[config.mk]
export PLATFORM = ihp-sg13g2
export DESIGN_NAME = imem_loader
export DESIGN_NICKNAME = d
export VERILOG_FILES = /design/src/rtl/imem_loader.sv
export SDC_FILE = /design/constraint.sdc
export NUM_CORES = 1
export LEC_CHECK = 0
export ABC_CLOCK_PERIOD_IN_PS = 4000
export BUFFER_PORTS_ARGS = -buffer_cell sg13g2_buf_2
export CORE_AREA = 18 18 180 183
export DETAILED_ROUTE_END_ITERATION = 10
export DIE_AREA = 0 0 198 201
export HOLD_SLACK_MARGIN = 0.12
export PLACE_DENSITY = 0.63
export RECOVER_POWER = 50
export REMOVE_ABC_BUFFERS = 1
export SYNTH_ARGS = -nofsm -noshare
export SYNTH_HDL_FRONTEND = slang
export SYNTH_SLANG_ARGS = --single-unit
export TNS_END_PERCENT = 20
[constraint.sdc]
create_clock -name clk -period 4 [get_ports clk]
set_input_delay 0.8 -clock clk [delete_from_list [all_inputs] [get_ports clk]]
set_output_delay 0.8 -clock clk [all_outputs]
set_load 0.05 [all_outputs]
[src/rtl/imem_loader.sv]
// Byte-stream program loader for the instruction memory.
// Holds the CPU in reset until the whole image is written.
module imem_loader #(
   parameter int ADDR_WIDTH = 8,
   parameter int RESET_HOLD = 3
) (
   input  logic                  clk,
   input  logic                  reset,
   input  logic                  in_valid,
   input  logic [7:0]            in_data,
   output logic                  in_ready,
   output logic                  imem_we,
   output logic [ADDR_WIDTH-1:0] imem_addr,
   output logic [31:0]           imem_wdata,
   output logic                  cpu_reset,
   output logic                  done,
   output logic                  err
);

   typedef enum logic [2:0] {
      S_HDR0,
      S_HDR1,
      S_DATA,
      S_HOLD,
      S_RUN,
      S_ERR
   } state_t;

   localparam logic [ADDR_WIDTH:0] WONE = {{ADDR_WIDTH{1'b0}}, 1'b1};
   localparam logic [31:0] DEPTH = 32'd1 << ADDR_WIDTH;

   state_t                  state_q, state_d;
   logic [15:0]             n_q, n_d;
   logic [ADDR_WIDTH:0]     widx_q, widx_d;
   logic [1:0]              bidx_q, bidx_d;
   logic [23:0]             asm_q, asm_d;
   logic [15:0]             hold_q, hold_d;
   logic                    we_q, we_d;
   logic [ADDR_WIDTH-1:0]   addr_q, addr_d;
   logic [31:0]             wdata_q, wdata_d;

   logic        accept;
   logic [15:0] n_full;

   assign accept = in_valid && in_ready;
   assign n_full = {n_q[15:8], in_data};

   always_ff @(posedge clk) begin
      if (reset) begin
         state_q <= S_HDR0;
         n_q     <= '0;
         widx_q  <= '0;
         bidx_q  <= '0;
         asm_q   <= '0;
         hold_q  <= '0;
         we_q    <= 1'b0;
         addr_q  <= '0;
         wdata_q <= '0;
      end else begin
         state_q <= state_d;
         n_q     <= n_d;
         widx_q  <= widx_d;
         bidx_q  <= bidx_d;
         asm_q   <= asm_d;
         hold_q  <= hold_d;
         we_q    <= we_d;
         addr_q  <= addr_d;
         wdata_q <= wdata_d;
      end
   end

   always_comb begin
      state_d = state_q;
      n_d     = n_q;
      widx_d  = widx_q;
      bidx_d  = bidx_q;
      asm_d   = asm_q;
      hold_d  = hold_q;
      we_d    = 1'b0;
      addr_d  = addr_q;
      wdata_d = wdata_q;
      unique case (state_q)
         S_HDR0: begin
            if (accept) begin
               n_d[15:8] = in_data;
               state_d   = S_HDR1;
            end
         end
         S_HDR1: begin
            if (accept) begin
               n_d    = n_full;
               widx_d = '0;
               bidx_d = '0;
               hold_d = '0;
               if (n_full == 16'd0) begin
                  state_d = S_HOLD;
               end else if ({16'd0, n_full} > DEPTH) begin
                  state_d = S_ERR;
               end else begin
                  state_d = S_DATA;
               end
            end
         end
         S_DATA: begin
            if (accept) begin
               asm_d  = {asm_q[15:0], in_data};
               bidx_d = bidx_q + 2'd1;
               if (bidx_q == 2'd3) begin
                  we_d    = 1'b1;
                  wdata_d = {asm_q, in_data};
                  addr_d  = widx_q[ADDR_WIDTH-1:0];
                  widx_d  = widx_q + WONE;
                  // widx_q is one bit wider than the address, so N = depth still matches
                  if (16'(widx_q) == n_q - 16'd1) begin
                     state_d = S_HOLD;
                     hold_d  = '0;
                  end
               end
            end
         end
         S_HOLD: begin
            if (hold_q == 16'(RESET_HOLD)) begin
               state_d = S_RUN;
            end else begin
               hold_d = hold_q + 16'd1;
            end
         end
         default: begin
         end
      endcase
   end

   always_comb begin
      in_ready  = 1'b0;
      cpu_reset = 1'b1;
      done      = 1'b0;
      err       = 1'b0;
      unique case (state_q)
         S_HDR0, S_HDR1, S_DATA: in_ready = 1'b1;
         S_RUN: begin
            cpu_reset = 1'b0;
            done      = 1'b1;
         end
         S_ERR: err = 1'b1;
         default: begin
         end
      endcase
   end

   assign imem_we    = we_q;
   assign imem_addr  = addr_q;
   assign imem_wdata = wdata_q;

endmodule

# After elaboration in Yosys (flattened, before gate mapping)
# Cells that the tools add are included.
[word_totals] regBits=111 latch_bits=0 mem_bits_rw=0 mem_bits_ro=0 input_bits=11 out_inout_bits=45 memories=0
[classes] n_addsub=4 mul=0 div=0 magnitude_cmp=1 eq_ne=15 shifts=0 n_mux=29 n_bitwise=3 n_reduce_logical=16
[op_table] op="$mux 16" n=5
[op_table] op="$pmux 16 s3" n=1
[op_table] op="$mux 9" n=3
[op_table] op="$mux 3" n=8
[op_table] op="$pmux 9 s2" n=1
[op_table] op="$add 16x1->16 const B" n=1
[op_table] op="$eq 16x2->1 const B" n=1
[op_table] op="$eq 9x16->1" n=1
[op_table] op="$gt 16x9->1 const B" n=1
[op_table] op="$logic_not 16->1" n=1
[op_table] op="$pmux 8 s2" n=1
[op_table] op="$sub 16x1->16 const B" n=1
[op_table] op="$ne 2x2->1 const B" n=7
[op_table] op="$pmux 3 s4" n=1
[op_table] op="$add 9x1->9 const B" n=1
[op_table] op="$reduce_and 3->1" n=3
[op_table] op="$mux 8" n=1
[op_table] op="$reduce_and 7->1" n=1
[op_table] op="$eq 3x2->1 const B" n=2
[op_table] op="$eq 3x3->1 const B" n=2
[op_table] op="$reduce_and 6->1" n=1
[op_table] op="$reduce_or 3->1" n=2
[op_table] op="$mux 1" n=5
[op_table] op="$mux 2" n=2
[op_table] op="12 further kinds" n=15

# Longest topological paths before layout
# Gate-level depths: netlist of run 1.
[depth] ltp_word=6 ltp_mapped=11 ltp_nobuf=7

# Least setup slack after synthesis of run 1
# No wires, ideal clock.
[synth_path] kind="reg-to-output" start="reg state_q[1]" end="out done" arrival_time_ns=1.206 required_time_ns=3.200 slack_ns=1.994 path_stages_with_launch=5 n_path_buf=2 cell_sequence="dfrbpq_1 > buf_1 > buf_1 > nand3b_1 > inv_1"
[synth_via] elab_chain_cells=2
[synth_rtl] item="start, declared" line_no="32" source="state_t state_q, state_d;"
[synth_rtl] item="start signal, assigned" line_no="60" source="state_q <= state_d;"
[synth_rtl] item="$eq 3x3->1" line_no="138" source="unique case (state_q)"
[synth_rtl] item="$mux 1" line_no="138"
[synth_rtl] item="end, declared" line_no="16" source="output logic done,"
# No other way between the ends.

# Worst setup path after layout of run 1
[layout_path] start="in in_valid" end="reg wdata_q[18] (netlist: imem_wdata[18])"
[layout_via] elab_chain_cells=2
[layout_rtl] item="start, declared" line_no="9" source="input logic in_valid,"
[layout_rtl] item="$logic_and 1x1->1" line_no="45" source="assign accept = in_valid && in_ready;"
[layout_rtl] item="$reduce_and 3->1 (no line)"
[layout_rtl] item="end signal, assigned" line_no="68" source="wdata_q <= wdata_d;"
[layout_rtl] item="end, declared" line_no="40" source="logic [31:0] wdata_q, wdata_d;"
# No other way between the ends.
# A chain may end at the register's enable or synchronous reset.

==> results of run 1 <==
==> cells by family after synthesis <==
kind of cell	share of synthesized area [%]
and+or+nand+nor	25.65
buffers and inverters	6.553
DFF	52.65
xor gates and xnor gates	0.7028
other	0.07028
AOI/OAI and AO/OA	14.37
==> final cells by class <==
type	instances	share of cell area, %
sequential	111	45.13
multi-input combinational	474	34.81
tie	111	6.686
timing repair buffer	101	6.249
clock buffer	17	6.219
inverter	19	0.8583
clock inverter	1	0.04517
==> stage by stage <==
stage | utilization (%) | area [um^2]
finish | 45.83 | 12050
global route | 45.83 | 12050
CTS | 46.17 | 12140
detailed placement | 43.30 | 11390
global placement | 43.30 | 11390
floorplan | - | 10550
==> layer usage <==
layer   track usage [%]  vias up
Metal1                -     2552
Metal3            9.945       44
Metal2            15.36     2035
Metal4                0        0
Metal5                0        -
==> worst max path at each step <==
| stage | cells after the start | slack, ns | endpoint | from |
|---|---|---|---|---|
| 2_1_floorplan | 6 | 1.34 | widx_q[1] | in_valid |
| 3_3_place_gp | 9 | 1.78 | imem_wdata[11] | in_valid |
| 3_5_place_dp | 9 | 1.68 | imem_wdata[18] | in_valid |
| 4_1_cts | 9 | 2.00 | imem_wdata[18] | in_valid |
| 5_1_grt | 9 | 1.79 | imem_wdata[27] | in_valid |
| 6_report | 9 | 1.94 | imem_wdata[18] | in_valid |
==> cells in the mapped netlist (all sizes together) (8+ instances only) <==
cell and number:
nor2 32, nand2 174, nand3 17, and2 11, dfrbpq 111, o21ai 23, nor2b 11, nor3 11
nand4 8, nand2b 11, buf 57, a221oi 12, inv 19, nor4 12, a21oi 116
==> state kept, by name, indices dropped and copies added (netlist names) <==
signal and count:
imem_wdata 32, asm_q 24, hold_q 16, n_q 16, widx_q 9, imem_addr 8
state_q 3, bidx_q 2, imem_we 1
==> where the power goes <==
part | total (uW) | switching (uW) | internal [uW]
Clock | 904 | 304 | 599
Sequential | 1540 | 13.7 | 1530
Combinational | 134 | 91.5 | 42.5
Total | 2580 | 409 | 2170
==> tightest hold or removal path: stages (launching register included) <==
cell and delay [ns]:
dfrbpq_1 0.17, nand2_1 0.04, a21oi_1 0.05
==> metrics, run 1 <==
placed cell count 816; DRT iter0 DRCs 179; power per cell area 214.1 nW/um^2; FILL cells 1610; Max Buffers Root-to-Sink 2; setup bufs post-CTS 0; Sequential Area 5438 um^2; cts repair resizes 0; CP Launch Type primary input; Placement Setup Slack 1.676 ns; CTS Buf Count 17; Metal3 wire len 7653 um; wl on Metal2 9571 um; die area 39800 um^2; vias in the first global route 4761; Slew Viols, Final 0; hold depth 2; Synth area leaders dfrbpq_1 53%, nand2_1 12%, a21oi_1 10%; RSZ-0062 raised after global routing no; Critical-path top delay cell o21ai_1; Endpoint, Worst Hold imem_wdata[30]; die width 198 um; clock sinks 111; setup violators final 0; Final Skew 0.004573 ns; Residual DRC 0; core box area 26290 um^2; max-cap check violation count 0; via count 4631; final hold vios 0; Initial Util 39.28%; Max IR drop VDD 10.02 mV; most frequent cells in the layout 173 x nand2_1, 115 x a21oi_1, 111 x dfrbpq_1, 111 x tiehi, 90 x buf_1; failing checks fanout limit; area of the mapped netlist 10330 um^2; Max stage delay on crit path 0.21 ns; # Taps 0; layout cell share with drive strength beyond 1 4.197%; Max Used Layer Metal4; largest net degree at the start of global routing 17; final net count 846; Worst R2R Setup Slack 2.06 ns; min Tclk post-route 2.065 ns; H-tree depth 4; max-fanout violation count 1; Post-DP HPWL 13650 um; WP buf/inv 4; FMAX 0.4844 GHz; Vias/cell 5.553; static leakage 0.9303 uW; WL per Instance 20.85 um; CP Max Fanout 8; Worst-Skew Late Latency 0.30 ns; drt first pass iters 4; GPL Wtd Cong 0.4772; diode count 0; worst hold margin 0.2909 ns; Worst Hold Class reg -> reg; Clock transition at path regs 0.03 ns; final worst setup slack 1.935 ns; CP required 4.17 ns; global-route wire length before repair 29030 um; critical path class in -> reg; cell family with most CP delay buffers and inverters; R2R depth 8; sequential area share after synthesis 52.65%; Yosys top cell area share 52.65%; num ports 56; Hold Buf Count CTS 0; Yosys warnings 1; Max-slew headroom 81.72%; CP Capture Type register; overall routing resource usage 6.169%; Hold Startpoint asm_q[22]; footprint of the multi-input gates 4195 um^2; number of synthesized register bits 111; Die H 201 um; Yosys top cell by area dfrbpq_1; CTS tree done; Syn Inst Count 662; worst slew pin tran 0.4583 ns; critical path arrival 2.23 ns; Metal4 routed WL 165 um; reg2reg end hold_q[9]; syn_area_per_cell 15.60 um^2; Synth Flop Type dfrbpq_1; clock root cell buf_8; I/O Buffers 55; reg-to-reg startpoint n_q[0]; most common cell after layout, fill and taps aside nand2_1; crit-path cells buf_1 -> nor2b_1 -> o21ai_1 -> nor2_1 -> buf_1 -> buf_1 -> buf_1 -> nand2_1 -> a21oi_1; Area Growth Syn to Fin 16.67%; Yosys cell types 33; post-detailed-route count of antenna-violating nets 0; Non-Filler Instances 834; outcome complete, but fails checks; gr ovfl total 0; Total Wirelength 17390 um; initial antenna violation count 0; number of placement rows 43; most used cell, CP buf_1; total design power 2580 uW; post-route setup TNS 0 ns; period utilization 51.61%
No activity file was read; power rests on OpenSTA's default activity.
==> run 2: changes to the inputs <==
--- a/config.mk
+++ b/config.mk
@@ -5,7 +5,7 @@
 export SDC_FILE = /design/constraint.sdc
 export NUM_CORES = 1
 export LEC_CHECK = 0
-export ABC_CLOCK_PERIOD_IN_PS = 4000
+export ABC_CLOCK_PERIOD_IN_PS = 1900
 export BUFFER_PORTS_ARGS = -buffer_cell sg13g2_buf_2
 export CORE_AREA = 18 18 180 183
 export DETAILED_ROUTE_END_ITERATION = 10
==> constraint.sdc (replaced) <==
create_clock -name clk -period 1.9 [get_ports clk]
set_input_delay 0.38 -clock clk [delete_from_list [all_inputs] [get_ports clk]]
set_output_delay 0.38 -clock clk [all_outputs]
set_load 0.05 [all_outputs]
==> run 2 against run 1 <==
Compared with the run above:
- the run still ends with fanout limit unresolved
- core utilization grew 0.41 points
- register-to-register slack got worse by 1.8 ns
- critical path depth down 2
- critical endpoint is now hold_q[15]
==> metrics, run 2 (synthesis results as in run 1) <==
critical path arrival 1.79 ns (-0.44 ns); Max Buffers Root-to-Sink 2 (unchanged); DRT iter0 DRCs 194 (+8.4%); Critical-path top delay cell nor3_1; max FFs per register 32 (unchanged); Worst Hold Class in -> reg; layout cell share with drive strength beyond 1 5.338% (+1.1 points); Total Wirelength 17920 um (+3.0%); Max Used Layer Metal4; Worst R2R Setup Slack 0.27 ns (-1.79 ns); gr ovfl total 0 (unchanged); vias in the first global route 4912 (+3.2%); period utilization 85.73%; setup bufs post-CTS 0 (unchanged); FMAX 0.6139 GHz; setup violators final 0 (unchanged); post-route setup TNS 0 ns (unchanged); reg2reg end hold_q[15]; Clock transition at path regs 0.03 ns (about the same); initial antenna violation count 0 (unchanged); reg-to-reg startpoint hold_q[13]; Max-slew headroom 88.18% (+6.5 points); GPL Wtd Cong 0.4714 (-1.2%); static leakage 0.9206 uW (-1.0%); RSZ-0062 raised after global routing no; number of placement rows 43 (unchanged); Net Switching 869.5 uW (+110%); die area 39800 um^2 (unchanged); drt first pass iters 4 (unchanged); CP Launch Type register; Initial Util 39.28% (unchanged); min Tclk post-route 1.629 ns; post-detailed-route count of antenna-violating nets 0 (unchanged); Max stage delay on crit path 0.28 ns (+0.07 ns); CP Launch Point hold_q[13]; Residual DRC 0 (unchanged); num ports 56 (unchanged); Slew Viols, Final 0 (unchanged); Die H 201 um (unchanged); most common cell after layout, fill and taps aside nand2_1; WP buf/inv 1 (-3); outcome complete, but fails checks; final net count 855 (+1.1%); P_int 4573 uW (+110%); clock share of power 35.1% (about the same); final hold vios 0 (unchanged); Metal4 routed WL 264 um (+60%); cts repair resizes 0 (unchanged); power per cell area 447.8 nW/um^2 (+110%); FILL cells 1639 (+1.8%); worst hold margin 0.2903 ns (-0.0006040 ns); worst slew pin tran 0.2964 ns (-0.1619 ns); overall routing resource usage 6.436% (+0.27 points); diode count 0 (unchanged); global-route wire length before repair 29830 um (+2.8%); WL per Instance 21.25 um (+1.9%); Switching Share 15.97% (+0.12 points); CP required 2.06 ns (-2.11 ns); critical path class reg -> reg; I/O Buffers 55 (unchanged); via count 4625 (-0.13%); R2R depth 7 (-1); H-tree depth 4 (unchanged); clock sinks 111 (unchanged); Final Skew 0.004343 ns (-0.0002302 ns); max-fanout violation count 1 (unchanged); CTS Buf Count 17 (unchanged); max-cap check violation count 0 (unchanged); combinational fraction of design power 5.3% (about the same); Max IR drop VDD 11.04 mV (+10%); Vias/cell 5.486 (-1.2%); sequential share of power 59.7% (about the same); wl on Metal2 9801 um (+2.4%); critical path endpoint hold_q[15]; CP Capture Type register; die width 198 um (unchanged); cell family with most CP delay simple AND/OR/NAND/NOR gates; Area Growth Syn to Fin 17.71%; Post-DP HPWL 13760 um (+0.84%); CP Max Fanout 8 (unchanged); most frequent cells in the layout 173 x nand2_1, 115 x a21oi_1, 111 x dfrbpq_1, 111 x tiehi, 89 x buf_1; CTS tree done; largest net degree at the start of global routing 17 (unchanged); crit-path cells nor4_1 -> nand4_1 -> nor3_1 -> or2_1 -> nand2_2 -> buf_2 -> a221oi_1; Levels on crit path 7 (-2); core box area 26290 um^2 (unchanged); clock root cell buf_8; # Taps 0 (unchanged); Metal3 wire len 7849 um (+2.6%); Hold Buf Count CTS 0 (unchanged); Worst-Skew Late Latency 0.30 ns (about the same); failing checks fanout limit
## run 2: cell count changes in the layout (fill, tap and decap cells not counted), sizes merged
| cell | change |
|---|---|
| buf | +9 |
## run 2: cell type report
type | count | area [um^2] | share of cell area (%)
clock buffer | 17 | 749.3 | 6.164
clock inverter | 1 | 5.443 | 0.04478
inverter | 19 | 103.4 | 0.8507
multi-input combinational | 474 | 4199 | 34.54
sequential | 111 | 5438 | 44.73
tie | 111 | 805.6 | 6.627
timing repair buffer | 110 | 856.4 | 7.045
## run 2: per-stage QoR
stage               cells  setup WS, ns  cell area, um^2  util, %  power [uW]
detailed placement    825        0.2889            11500    43.74        3564
finish                843        0.2711            12160    46.24        5444
global route          843       0.08020            12160    46.24        5623
global placement      825        0.3295            11500    43.74        3562
floorplan             715       -0.3357            10550        -        3452
CTS                   843        0.2631            12260    46.62        5493
## run 2: worst reg2reg max path, stage by stage (launching register included)
cell and delay [ns]:
dfrbpq_1 0.22, nor4_1 0.18, nand4_1 0.18, nor3_1 0.28, or2_1 0.24, nand2_2 0.10, buf_2 0.14, a221oi_1 0.14
## run 2: power groups by stage
| stage | sequential (uW) | combinational (uW) | clock [uW] |
|---|---|---|---|
| 3_5_place_dp | 3280 | 287 | 0 |
| 2_1_floorplan | 3270 | 179 | 0 |
| 5_1_grt | 3250 | 330 | 2040 |
| 4_1_cts | 3250 | 288 | 1960 |
| 6_report | 3250 | 288 | 1910 |
| 3_3_place_gp | 3280 | 285 | 0 |
## run 2: worst min path at each step
stage	startpoint	end	slack, ns	cells after the start
final	in_data[3]	asm_q[3]	0.29	3
after global routing	in_data[4]	asm_q[4]	0.26	3
after CTS	in_data[4]	asm_q[4]	0.27	3
after detailed placement	asm_q[16]	imem_wdata[24]	0.29	2
after global placement	asm_q[16]	imem_wdata[24]	0.28	2
after floorplan	asm_q[16]	imem_wdata[24]	0.27	2
## run 2: metal layers
layer,track usage (%),vias to the layer above
Metal2,16.12,1996
Metal3,10.24,53
Metal1,-,2576
Metal4,0.07937,0
Metal5,0,-
==> run 3: changes to the inputs <==
--- a/config.mk
+++ b/config.mk
@@ -12,7 +12,6 @@
 export DIE_AREA = 0 0 198 201
 export HOLD_SLACK_MARGIN = 0.12
 export PLACE_DENSITY = 0.63
-export RECOVER_POWER = 50
 export REMOVE_ABC_BUFFERS = 1
 export SYNTH_ARGS = -nofsm -noshare
 export SYNTH_HDL_FRONTEND = slang
==> run 3 against run 2 <==
Compared with the run above:
- power is 0.10% higher
- flip-flop and latch count stayed put
- sequential share of layout area is 0.36 points lower
- the run still ends with fanout limit unresolved
==> metrics, run 3 (synthesis results as in run 1) <==
outcome complete, but fails checks; failing checks fanout limit; worst slew pin tran 0.2622 ns (-0.03422 ns); Hold Buf Count CTS 0 (unchanged); diode count 0 (unchanged); final net count 855 (unchanged); Total Wirelength 18040 um (+0.70%); CTS tree done; Worst Hold Class reg -> reg; setup violators final 0 (unchanged); clock root cell buf_8; final hold vios 0 (unchanged); critical path class reg -> reg; FMAX 0.6183 GHz (+0.71%); setup bufs post-CTS 0 (unchanged); Slew Viols, Final 0 (unchanged); reg2reg end hold_q[15]; post-detailed-route count of antenna-violating nets 0 (unchanged); power per cell area 444.6 nW/um^2 (-0.71%); # Taps 0 (unchanged); critical path arrival 1.79 ns (about the same); RSZ-0062 raised after global routing no; max-cap check violation count 0 (unchanged); CP required 2.07 ns (about the same); FILL cells 1617 (-1.3%); static leakage 0.9209 uW (about the same); die area 39800 um^2 (unchanged); CP Launch Type register; max-fanout violation count 1 (unchanged); CP Max Fanout 8 (unchanged); R2R depth 8 (+1); overall routing resource usage 6.436% (unchanged); Max-slew headroom 89.54% (+1.4 points); Final Skew 0.005272 ns (+0.0009290 ns); Placement Setup Slack 0.2889 ns (unchanged); Hold Startpoint asm_q[16]; Area Growth Syn to Fin 18.68%; drt first pass iters 4 (unchanged); via count 4648 (+0.50%); Max Buffers Root-to-Sink 2 (unchanged); most frequent cells in the layout 173 x nand2_1, 115 x a21oi_1, 111 x dfrbpq_1, 111 x tiehi, 61 x buf_2; GPL Wtd Cong 0.4714 (unchanged); Endpoint, Worst Hold imem_wdata[24]; max FFs per register 32 (unchanged); reg-to-reg startpoint n_q[0]; Initial Util 39.28% (unchanged); Max IR drop VDD 11.02 mV (-0.19%); initial antenna violation count 0 (unchanged); layout cell share with drive strength beyond 1 10.56% (+5.2 points); core box area 26290 um^2 (unchanged); Worst R2R Setup Slack 0.28 ns (about the same); WL per Instance 21.40 um (+0.70%); H-tree depth 4 (unchanged); cts repair resizes 0 (unchanged); I/O Buffers 55 (unchanged); total design power 5449 uW (+0.10%); num ports 56 (unchanged); Vias/cell 5.514 (+0.50%); Die H 201 um (unchanged); Clock transition at path regs 0.03 ns (about the same); Post-DP HPWL 13760 um (unchanged); CP Capture Type register; period utilization 85.13% (-0.61 points); CTS Buf Count 17 (unchanged); largest net degree at the start of global routing 17 (unchanged); hold depth 2 (-1); vias in the first global route 4912 (unchanged); final worst setup slack 0.2826 ns (+0.01155 ns); global-route wire length before repair 29830 um (unchanged); clock sinks 111 (unchanged); die width 198 um (unchanged); most common cell after layout, fill and taps aside nand2_1; DRT iter0 DRCs 190 (-2.1%); final core occ 46.62% (+0.38 points); min Tclk post-route 1.617 ns (-0.01155 ns); Residual DRC 0 (unchanged); gr ovfl total 0 (unchanged); Worst-Skew Late Latency 0.30 ns (about the same); number of placement rows 43 (unchanged)
## run 3: how the worst max path moves through the flow
stage               cells after the start    endpoint  startpoint
CTS                                     8  hold_q[13]      n_q[1]
floorplan                               6   widx_q[1]    in_valid
global placement                        8  hold_q[13]      n_q[0]
finish                                  8  hold_q[15]      n_q[0]
detailed placement                      8  hold_q[13]      n_q[0]
global route                            8  hold_q[15]      n_q[1]
## run 3: power by group
part           internal (uW)  switching, uW
sequential              3220           30.5
clock                   1260            647
combinational           94.1            197
## run 3: critical path, cell delays in order, from the launching register on
cell	delay [ns]
dfrbpq_1	0.23
nor4_2	0.25
xnor2_1	0.14
a221oi_1	0.12
nor4_2	0.26
nand3_1	0.17
nand2_2	0.08
buf_2	0.13
a221oi_1	0.09
## run 3: layer usage
metal,wire [um],global-route usage [%],up-vias
Metal5,0,0,-
Metal4,212,0.07937,0
Metal2,9927,16.12,2021
Metal1,-,-,2577
Metal3,7900,10.24,50
## run 3: per-stage QoR
step | area [um^2] | TNS [ns] | hold WS, ns | cells
after CTS | 12260 | 0 | 0.2702 | 843
after floorplan | 10550 | -8.766 | 0.2665 | 715
after global routing | 12260 | 0 | 0.2598 | 843
after detailed placement | 11500 | 0 | 0.2869 | 825
after global placement | 11500 | 0 | 0.2821 | 825
final | 12260 | 0 | 0.2913 | 843
## run 3: cell type report
| cell class | instances | area, um^2 | share of cell area, % |
|---|---|---|---|
| Clock inverter | 1 | 5.443 | 0.04441 |
| Sequential cell | 111 | 5438 | 44.37 |
| Multi-Input combinational cell | 474 | 4206 | 34.32 |
| Tie cell | 111 | 805.6 | 6.573 |
| Clock buffer | 17 | 749.3 | 6.114 |
| Timing Repair Buffer | 110 | 948.9 | 7.742 |
| Inverter | 19 | 103.4 | 0.8438 |
